`config.mk`:
```
export PLATFORM = ihp-sg13g2
export DESIGN_NAME = mem_access_dcache_unit
export DESIGN_NICKNAME = d
export VERILOG_FILES = /design/src/rtl/mem_access_dcache_unit.sv
export SDC_FILE = /design/constraint.sdc
export NUM_CORES = 2
export LEC_CHECK = 0
export BUFFER_PORTS_ARGS = -buffer_cell sg13g2_buf_4
export CAP_MARGIN = 20
export CORE_MARGIN = 30
export CORE_UTILIZATION = 35
export CTS_CLUSTER_DIAMETER = 150
export CTS_CLUSTER_SIZE = 5
export DETAILED_ROUTE_END_ITERATION = 8
export MAX_ROUTING_LAYER = Metal4
export PLACE_DENSITY = 0.53
export SLEW_MARGIN = 15
export SYNTH_ARGS = -nofsm -noshare
export SYNTH_HDL_FRONTEND = slang
export SYNTH_SLANG_ARGS = --single-unit
```
`constraint.sdc`:
```
create_clock -name clock -period 3 [get_ports clock]
set_input_delay 0.6 -clock clock [delete_from_list [all_inputs] [get_ports clock]]
set_output_delay 0.6 -clock clock [all_outputs]
set_load 0.005 [all_outputs]
```
`src/rtl/mem_access_dcache_unit.sv`:
```
// MEM-stage unit of the RV32I pipeline.
// Aligns store data, extends load data, selects the register writeback value and
// holds a direct-mapped write-back / write-allocate data cache. Misses are served
// by a four-state FSM that exchanges whole blocks with main memory. The pipeline
// is stalled through data_memory_busywait while a miss is being served.
module mem_access_dcache_unit #(
  parameter int NUM_SETS    = 8,
  parameter int BLOCK_WORDS = 4,
  parameter int ADDR_W      = 32
) (
  input  logic                                      clock,
  input  logic                                      reset,
  input  logic                                      mem_read_signal,
  input  logic                                      mem_write_signal,
  input  logic                                      mux5signal,
  input  logic [31:0]                               mux4_out_result,
  input  logic [31:0]                               data2,
  input  logic [2:0]                                func3,
  output logic                                      data_memory_busywait,
  output logic [31:0]                               mux5_out_write_data,
  output logic                                      mem_read,
  output logic                                      mem_write,
  output logic [ADDR_W-2-$clog2(BLOCK_WORDS)-1:0]   mem_address,
  output logic [32*BLOCK_WORDS-1:0]                 mem_writedata,
  input  logic [32*BLOCK_WORDS-1:0]                 mem_readdata,
  input  logic                                      mem_busywait
);

  localparam int OFF_W  = $clog2(BLOCK_WORDS);
  localparam int IDX_W  = $clog2(NUM_SETS);
  localparam int BLK_W  = ADDR_W - 2 - OFF_W;
  localparam int TAG_W  = BLK_W - IDX_W;
  localparam int OFF_SW = (OFF_W > 0) ? OFF_W : 1;
  localparam int LINE_W = 32 * BLOCK_WORDS;

  localparam logic [2:0] F3_B  = 3'b000;
  localparam logic [2:0] F3_H  = 3'b001;
  localparam logic [2:0] F3_W  = 3'b010;
  localparam logic [2:0] F3_BU = 3'b100;
  localparam logic [2:0] F3_HU = 3'b101;

  typedef enum logic [1:0] {
    S_IDLE,
    S_WRITE_BACK,
    S_MEM_READ,
    S_UPDATE
  } state_e;

  // Merge store data into an existing word according to the store width.
  function automatic logic [31:0] store_merge(input logic [31:0] old_word,
                                              input logic [31:0] wdata,
                                              input logic [2:0]  f3,
                                              input logic [1:0]  lane);
    logic [31:0] res;
    res = old_word;
    case (f3)
      F3_B:    res[{lane, 3'b000} +: 8]     = wdata[7:0];
      F3_H:    res[{lane[1], 4'b0000} +: 16] = wdata[15:0];
      F3_W:    res = wdata;
      default: res = old_word;
    endcase
    return res;
  endfunction

  // Pick the addressed byte/half/word and sign- or zero-extend it.
  function automatic logic [31:0] load_extend(input logic [31:0] word,
                                              input logic [2:0]  f3,
                                              input logic [1:0]  lane);
    logic [7:0]  b;
    logic [15:0] h;
    logic [31:0] res;
    b = 8'(word >> {lane, 3'b000});
    h = 16'(word >> {lane[1], 4'b0000});
    case (f3)
      F3_B:    res = {{24{b[7]}}, b};
      F3_BU:   res = {24'd0, b};
      F3_H:    res = {{16{h[15]}}, h};
      F3_HU:   res = {16'd0, h};
      F3_W:    res = word;
      default: res = 32'd0;
    endcase
    return res;
  endfunction

  // Cache storage: data and tags are never reset, only valid/dirty are.
  logic [31:0]       data_q [NUM_SETS][BLOCK_WORDS];
  logic [TAG_W-1:0]  tag_q  [NUM_SETS];
  logic [NUM_SETS-1:0] valid_q;
  logic [NUM_SETS-1:0] dirty_q;

  state_e            state_q, state_d;
  logic [TAG_W-1:0]  miss_tag_q, miss_tag_d;
  logic [IDX_W-1:0]  miss_idx_q, miss_idx_d;
  logic [LINE_W-1:0] fill_q;

  // Request address decode.
  logic [BLK_W-1:0]  blk_a;
  logic [IDX_W-1:0]  idx_a;
  logic [TAG_W-1:0]  tag_a;
  logic [OFF_SW-1:0] woff_a;
  logic [1:0]        lane_a;

  assign blk_a  = mux4_out_result[ADDR_W-1:2+OFF_W];
  assign idx_a  = blk_a[IDX_W-1:0];
  assign tag_a  = blk_a[BLK_W-1:IDX_W];
  assign lane_a = mux4_out_result[1:0];

  generate
    if (OFF_W > 0) begin : g_off
      assign woff_a = mux4_out_result[2 +: OFF_SW];
    end else begin : g_nooff
      assign woff_a = '0;
    end
  endgenerate

  // A write with an unknown width code is dropped and never stalls; a request
  // with both read and write high is served as a write.
  logic wr_req, rd_req, access, hit;
  logic [31:0] rd_word;

  assign wr_req  = mem_write_signal && ((func3 == F3_B) || (func3 == F3_H) || (func3 == F3_W));
  assign rd_req  = mem_read_signal && !mem_write_signal;
  assign access  = wr_req || rd_req;
  assign hit     = valid_q[idx_a] && (tag_q[idx_a] == tag_a);
  assign rd_word = data_q[idx_a][woff_a];

  logic busy_c;
  logic store_hit;
  logic fill_cap;
  logic line_upd;

  // Miss FSM: next state, stall and main-memory request generation.
  always_comb begin
    state_d     = state_q;
    miss_tag_d  = miss_tag_q;
    miss_idx_d  = miss_idx_q;
    busy_c      = 1'b0;
    mem_read    = 1'b0;
    mem_write   = 1'b0;
    mem_address = '0;
    store_hit   = 1'b0;
    fill_cap    = 1'b0;
    line_upd    = 1'b0;
    case (state_q)
      S_IDLE: begin
        if (access) begin
          if (hit) begin
            store_hit = wr_req;
          end else begin
            busy_c     = 1'b1;
            miss_tag_d = tag_a;
            miss_idx_d = idx_a;
            state_d    = (valid_q[idx_a] && dirty_q[idx_a]) ? S_WRITE_BACK : S_MEM_READ;
          end
        end
      end
      S_WRITE_BACK: begin
        busy_c      = 1'b1;
        mem_write   = 1'b1;
        mem_address = {tag_q[miss_idx_q], miss_idx_q};
        if (!mem_busywait) state_d = S_MEM_READ;
      end
      S_MEM_READ: begin
        busy_c      = 1'b1;
        mem_read    = 1'b1;
        mem_address = {miss_tag_q, miss_idx_q};
        if (!mem_busywait) begin
          fill_cap = 1'b1;
          state_d  = S_UPDATE;
        end
      end
      S_UPDATE: begin
        busy_c   = 1'b1;
        line_upd = 1'b1;
        state_d  = S_IDLE;
      end
      default: state_d = S_IDLE;
    endcase
  end

  // FSM state register; reset abandons any transfer in flight.
  always_ff @(posedge clock) begin
    if (reset) state_q <= S_IDLE;
    else       state_q <= state_d;
  end

  // Miss address capture (datapath, no reset needed).
  always_ff @(posedge clock) begin
    miss_tag_q <= miss_tag_d;
    miss_idx_q <= miss_idx_d;
  end

  // Line status bits: store hits mark dirty, a refill leaves the line clean.
  always_ff @(posedge clock) begin
    if (reset) begin
      valid_q <= '0;
      dirty_q <= '0;
    end else begin
      if (store_hit) dirty_q[idx_a] <= 1'b1;
      if (line_upd) begin
        valid_q[miss_idx_q] <= 1'b1;
        dirty_q[miss_idx_q] <= 1'b0;
      end
    end
  end

  // Data, tag and fill buffer updates.
  always_ff @(posedge clock) begin
    if (fill_cap) fill_q <= mem_readdata;
    if (store_hit) data_q[idx_a][woff_a] <= store_merge(rd_word, data2, func3, lane_a);
    if (line_upd) begin
      tag_q[miss_idx_q] <= miss_tag_q;
      for (int w = 0; w < BLOCK_WORDS; w++) begin
        data_q[miss_idx_q][w] <= fill_q[32*w +: 32];
      end
    end
  end

  // Victim line presented to main memory, word 0 in the LSBs.
  always_comb begin
    mem_writedata = '0;
    for (int w = 0; w < BLOCK_WORDS; w++) begin
      mem_writedata[32*w +: 32] = data_q[miss_idx_q][w];
    end
  end

  logic [31:0] ld_data;

  assign ld_data              = (rd_req && !busy_c) ? load_extend(rd_word, func3, lane_a) : 32'd0;
  assign data_memory_busywait = busy_c;
  assign mux5_out_write_data  = mux5signal ? ld_data : mux4_out_result;

endmodule

```
After elaboration in Yosys (flattened, before gate mapping). Memories as Yosys holds them, arrays and structs flattened. A register that Yosys moved wholly into a read port is not among the register bits. Cells that the tools add are included.

Word-level logic and storage cells: 109. Input port bits: 201. Output and inout port bits: 191. Memories kept: 2. RAM bits: 1224. Bits in registers: 174.

Equal/unequal tests: 12. Order comparisons: 6. Muxes and demuxes: 50. Reductions and logical operators: 19. Bitwise logic cells: 6. $add $sub $neg: 2. Shift-type cells: 6.

Memory list: data_q (words 8, bits a word 128, rd ports 2, clocked after Yosys merged registers in 1, wr ports 1, line 86) `logic [31:0] data_q [NUM_SETS][BLOCK_WORDS];`; tag_q (words 8, bits a word 25, rd ports 2, clocked after Yosys merged registers in 1, wr ports 1, line 87) `logic [TAG_W-1:0] tag_q [NUM_SETS];`.

Operators with widths (count): $mux 128 (3); $mux 32 (6); $pmux 32 s5 (1); $reduce_or 128->1 (1); $pmux 32 s3 (1); $bmux 32 s2 (1); $bwmux 32 (2); $demux 32 s2 (1); $pmux 28 s2 (1); $shift 16x7->32 const A (1); $shift 8x7->32 const A (1); $shiftx 16x7->32 (1); $shiftx 8x7->32 (1); $shr 32x5->16 (1); $shr 32x5->8 (1); $eq 25x25->1 (1); $mux 8 (3); $mux 1 (17); $or 8x8->8 (2); $neg 5->7 (2); $mux 2 (5); $mux 3 (3); $and 8x8->8 (1); $logic_and 1x1->1 (8); other kinds (24) (36).

Longest topological paths before layout.
Depth after elaboration: 11. Gate-level depth with buffers: 19. Gate-level depth less buffers: 9.

Least setup slack after synthesis. OpenSTA, ideal clock, no wires.

Path kind: input-to-output. Start point: in mux4_out_result[4]. End point: out mux5_out_write_data[22]. Cell stages on the path: 16. Buffers on the path: 9. Slack: 74 ps. Data required time: 2400 ps. Data arrival time: 2326 ps. Cells stage by stage: buf_8 buf_16 buf_8 buf_8 buf_8 buf_8 mux4_1 mux4_1 a21o_1 buf_2 mux4_1 a22oi_1 or3_1 buf_4 buf_4 nand3_1.

Word-level cells in the longest chain between the ends: 10. Elaborated cells on any way between the ends: 19. Classes of those cells: eq/ne (1); shift (2); mux (11); reduce/logical (3); memory (2).

RTL lines: start: declaration (line 16) `input logic [31:0] mux4_out_result,`; branches (longest 8 deep; another with $mem_v2 8x128); $mux 32 * (line 229) `assign ld_data = (rd_req && !busy_c) ? load_extend(rd_word, func3, lane_a) : 32'd0;`; $mux 32 * (line 231) `assign mux5_out_write_data = mux5signal ? ld_data : mux4_out_result;`; end: declaration (line 20) `output logic [31:0] mux5_out_write_data,`.

Mark *: on every way between the ends. The select of a mux whose other input is x is not followed.

Final worst setup path.
Start point: in mux4_out_result[6]. End point: out mux5_out_write_data[6].

Word-level cells in the longest chain between the ends: 10. Elaborated cells on any way between the ends: 19. Classes of those cells: eq/ne (1); shift (2); mux (11); reduce/logical (3); memory (2).

RTL lines (line): branches (longest 9 deep; another with $mem_v2 8x128); $mux 32 * (231).

Marks and branches as above.

==> PnR_summary.wiki <==
{| class="wikitable"
! Metric !! Value
|-
| Buffer type at the clock tree root || sg13g2_buf_16
|-
| Worst-margin pin slew || 0.707 ns
|-
| Kind of capture point of the worst setup path || output pin
|-
| Slew Limit Fails || 0
|-
| Setup Total Neg Slack || -32.83 ns
|-
| CTS tree || built
|-
| First-pass detailed-route iteration total || 5
|-
| Synthesized area || 144000 um^2
|-
| Most common cell in the netlist || sg13g2_mux2_1
|-
| Part of the power in combinational logic || 20.2%
|-
| Number of buffers added by the clock tree synthesis step || 362
|-
| Pre-CTS setup slack || -0.768 ns
|-
| Initial antenna violation count || 7
|-
| Delay of the slowest cell on the worst path || 0.26 ns
|-
| Full die area || 492000 um^2
|-
| Unrepaired setup endpoints after global routing || true
|-
| Least setup slack across all paths after layout || -0.435 ns
|-
| Layout-stage area growth over the synthesis result || 32.9%
|-
| Sequential share of power || 43.9%
|-
| Worst hold margin || 0.290 ns
|-
| Via count || 62200
|-
| Simple-Gate Fraction of Synth Area || 5.60%
|-
| Cell taking the most area after synthesis || sg13g2_dfrbpq_1
|-
| GRT Residual Overflow || 0
|-
| Per-cell via count in the routed design || 6.64
|-
| Hold Crit Class || reg -> reg
|-
| Standard cell core area || 410000 um^2
|-
| Metal4 routed wirelength || 22.7 mm
|-
| Maximum number of pins on one net before global-route repair || 17
|-
| CP max stage cell || sg13g2_a221oi_1
|-
| Prevailing post-synth register cell || sg13g2_dfrbpq_1
|-
| Avg WL per Cell || 51.0 um
|-
| Number of max-cap violations || 0
|-
| Via count of the first global-routing pass || 64800
|-
| Switching Fraction || 22.2%
|-
| Yosys warnings || 1
|-
| Hold Fails Final Rpt || 0
|-
| Status || complete, but fails checks
|-
| Part of the Yosys area used for sequential elements || 47.6%
|-
| Residual DRC count || 0
|-
| Skew final || 0.0171 ns
|-
| Global-route wire length before repair || 642 mm
|-
| Sequence of cells on the critical path || buf_16 -> buf_1 -> nor2b_2 -> buf_4 -> buf_2 -> buf_8 -> buf_2 -> a22oi_1 -> nand4_1 -> buf_4 -> mux2_2 -> mux2_1 -> mux2_1 -> a221oi_1 -> buf_2 -> o21ai_1 -> buf_4
|-
| Gate count after technology mapping || 6391
|-
| Cell types occupying the most area after synthesis || sg13g2_dfrbpq_1 48%, sg13g2_mux2_1 21%, sg13g2_mux4_1 9.9%
|-
| Max Clk Rate || 291 MHz
|-
| I/O pin count || 392
|-
| Endpoint arrival time on the critical path || 2.83 ns
|-
| IO buf count || 391
|-
| Number of rows created at floorplan || 169
|-
| Metal2 wire length || 222 mm
|-
| Number of max-fanout violations in the final report || 1
|-
| Overall die height || 702 um
|-
| PD cells || 397 nW/um^2
|-
| Total number of clock tree sinks || 1401
|-
| Syn_area_per_cell || 22.6 um^2
|-
| Number of well taps || 0
|-
| Fraction of final layout cells sized beyond drive strength 1 || 20.0%
|-
| Starting density of the core || 35.2%
|-
| Overall Power || 0.0761 W
|-
| Number of cells in the finished layout apart from fillers || 9370
|-
| Crit path max fanout || 7
|-
| Source-to-sink clock delay at the later pin of the worst-skew pair || 0.47 ns
|-
| Bufs on Longest Clock Path || 4
|-
| Leakage power || 15300 nW
|-
| Synth unique cells || 40
|-
| Clock edge transition at the registers on the reported setup and hold paths || 0.02 ns
|-
| Cell-internal power || 0.0592 W
|-
| Die X || 702 um
|-
| Net count of the finished layout || 9526
|-
| Number of inserted filler cells in the final layout || 22800
|-
| Fraction of the cycle the final worst path needs || 114%
|-
| Aggregate routed wire length || 478 mm
|-
| Number of storage elements in the synthesis netlist || 1401
|-
| Worst slew margin relative to its limit || 71.8%
|-
| Setup violations, final || 97
|-
| H-tree levels || 6
|-
| Number of nets with antenna violations after detailed routing || 0
|-
| All-layer global routing usage || 16.6%
|-
| Category of the critical setup timing path || in -> out
|-
| Violations in the final reports || max-fanout violations, negative setup slack
|-
| Number of placed instances, taps included || 8843
|-
| Most numerous cell types in the synthesized netlist || 1657 x sg13g2_mux2_1, 1401 x sg13g2_dfrbpq_1, 376 x sg13g2_mux4_1, 353 x sg13g2_o21ai_1, 337 x sg13g2_buf_1
|-
| Number of DRC violations after detailed-routing iteration 0 || 4523
|-
| RePlAce Congestion || 0.711
|-
| Data required time at the worst endpoint || 2.40 ns
|-
| Combinational family with the most area after synthesis || multiplexers
|-
| Switching power || 0.0169 W
|-
| Metal3 Routed Length || 234 mm
|-
| Clk network pwr share || 35.8%
|-
| Share of the synthesized area in compound gates (AO/OA/AOI/OAI) || 8.33%
|-
| Post-detailed-placement half-perimeter wirelength || 380 mm
|-
| Multiplexer area fraction after synthesis || 30.8%
|-
| Top-area cell type share of the netlist area || 47.6%
|-
| Parity-gate share of the synthesized area counting xor and xnor cells || 0.151%
|-
| Peak ir drop on the vdd network || 0.0200 V
|-
| Startpoint type of the worst setup path || input pin
|-
| Min cycle time layout || 3.43 ns
|}
==> area by class of cell <==
| cell class | count | area, um^2 | share of cell area, % |
|---|---|---|---|
| Antenna cell | 6 | 32.7 | 0.0170 |
| Clock buffer | 402 | 18200 | 9.51 |
| Clock inverter | 1 | 5.44 | 0.00284 |
| Inverter | 109 | 606 | 0.316 |
| Multi-Input combinational cell | 4057 | 64900 | 33.9 |
| Sequential cell | 1401 | 68600 | 35.8 |
| Tie cell | 1401 | 10200 | 5.31 |
| Timing Repair Buffer | 1993 | 29000 | 15.2 |
==> sequential cells by signal, summed over array words and instances (netlist names), named ones only <==
| signal | flops |
|---|---|
| tag_q | 200 |
| fill_q | 128 |
| valid_q | 8 |
| miss_tag_q | 25 |
| state_q | 2 |
| dirty_q | 8 |
| data_q | 1024 |
| miss_idx_q | 3 |
==> cell families after synthesis <==
group,count (synthesis)
multiplexers,2033
flip-flops,1401
AO/OA/AOI/OAI,1121
buffers and inverters,932
AND/OR/NAND/NOR,888
XOR/XNOR,15
other,1
==> layout by cell type (no fill, tap or decap), types with 8 or more instances in the layout <==
master | synthesis | routed
sg13g2_o21ai_1 | 353 | 353
sg13g2_inv_1 | 108 | 107
sg13g2_dfrbpq_1 | 1401 | 1397
sg13g2_nor2b_1 | 67 | 62
sg13g2_buf_4 | 129 | 591
sg13g2_nor3_1 | 19 | 16
sg13g2_tiehi | 1 | 1401
sg13g2_nor4_2 | 8 | 9
sg13g2_a21o_1 | 119 | 108
sg13g2_or2_1 | 59 | 57
sg13g2_buf_1 | 337 | 648
sg13g2_a21oi_1 | 206 | 197
sg13g2_a22oi_1 | 274 | 274
sg13g2_nor2_2 | 32 | 41
sg13g2_nand2b_1 | 93 | 90
sg13g2_xor2_1 | 8 | 8
sg13g2_or3_1 | 19 | 18
sg13g2_a21oi_2 | 8 | 17
sg13g2_and2_2 | 0 | 9
sg13g2_a221oi_1 | 161 | 161
sg13g2_nand3b_1 | 33 | 33
sg13g2_nand3_1 | 146 | 146
sg13g2_buf_2 | 201 | 294
sg13g2_a21o_2 | 0 | 11
sg13g2_mux4_1 | 376 | 376
sg13g2_buf_8 | 138 | 358
sg13g2_nor2_1 | 107 | 98
sg13g2_and2_1 | 81 | 72
sg13g2_mux2_1 | 1657 | 1652
sg13g2_buf_16 | 18 | 504
sg13g2_nand2_1 | 169 | 166
sg13g2_and3_1 | 10 | 9
sg13g2_nand4_1 | 27 | 27
==> critical path: cells and delay by family <==
kind,cells,cell delay (ns)
buf+inv,9,0.96
simple gates,2,0.34
mux,3,0.47
compound gates,3,0.45
==> path summary, 6_finish.rpt <==
path / slack [ns] / to / cells past startpoint / from
worst min register to register: 0.29 / dirty_q[6]$_SDFF_PP0_ / 2 / dirty_q[6]$_SDFF_PP0_
worst min-delay path: 0.29 / dirty_q[6]$_SDFF_PP0_ / 2 / dirty_q[6]$_SDFF_PP0_
worst max register to register: -0.18 / data_q[1][87]$_DFFE_PP_ / 28 / tag_q[3][0]$_DFFE_PP_
worst max-delay path: -0.43 / mux5_out_write_data[6] / 17 / mux4_out_result[6]
==> power groups by stage <==
stage	registers [W]	clock network [W]	logic, W
after floorplan	0.0324	0	0.00991
after global placement	0.0335	0	0.0150
after detailed placement	0.0336	0	0.0151
after CTS	0.0334	0.0272	0.0153
after global routing	0.0338	0.0281	0.0164
final	0.0335	0.0273	0.0154
==> repair_timing <==
action / CTS / global route
gates resized for setup: 177 / 127
setup endpoints to repair: 118 / 79
hold buffers: 0 / 0
setup buffers: 49 / 242
endpoints found under the hold margin: 0 / 0
pin swaps: 60 / 132
==> routing by layer <==
| metal | GRT usage, % | vias to the layer above | share of wire (%) |
|---|---|---|---|
| Metal1 | - | 29700 | - |
| Metal2 | 26.5 | 30400 | 46 |
| Metal3 | 21.5 | 2101 | 49 |
| Metal4 | 0.758 | 0 | 4.7 |
| Metal5 | - | - | 0 |
==> through the flow <==
| stage | util, % | area [um^2] |
|---|---|---|
| 2_1_floorplan | - | 154000 |
| 3_3_place_gp | 41.5 | 170000 |
| 3_5_place_dp | 41.5 | 170000 |
| 4_1_cts | 46.3 | 190000 |
| 5_1_grt | 46.8 | 192000 |
| 6_report | 46.8 | 192000 |
(Power assumes the default switching activity.)
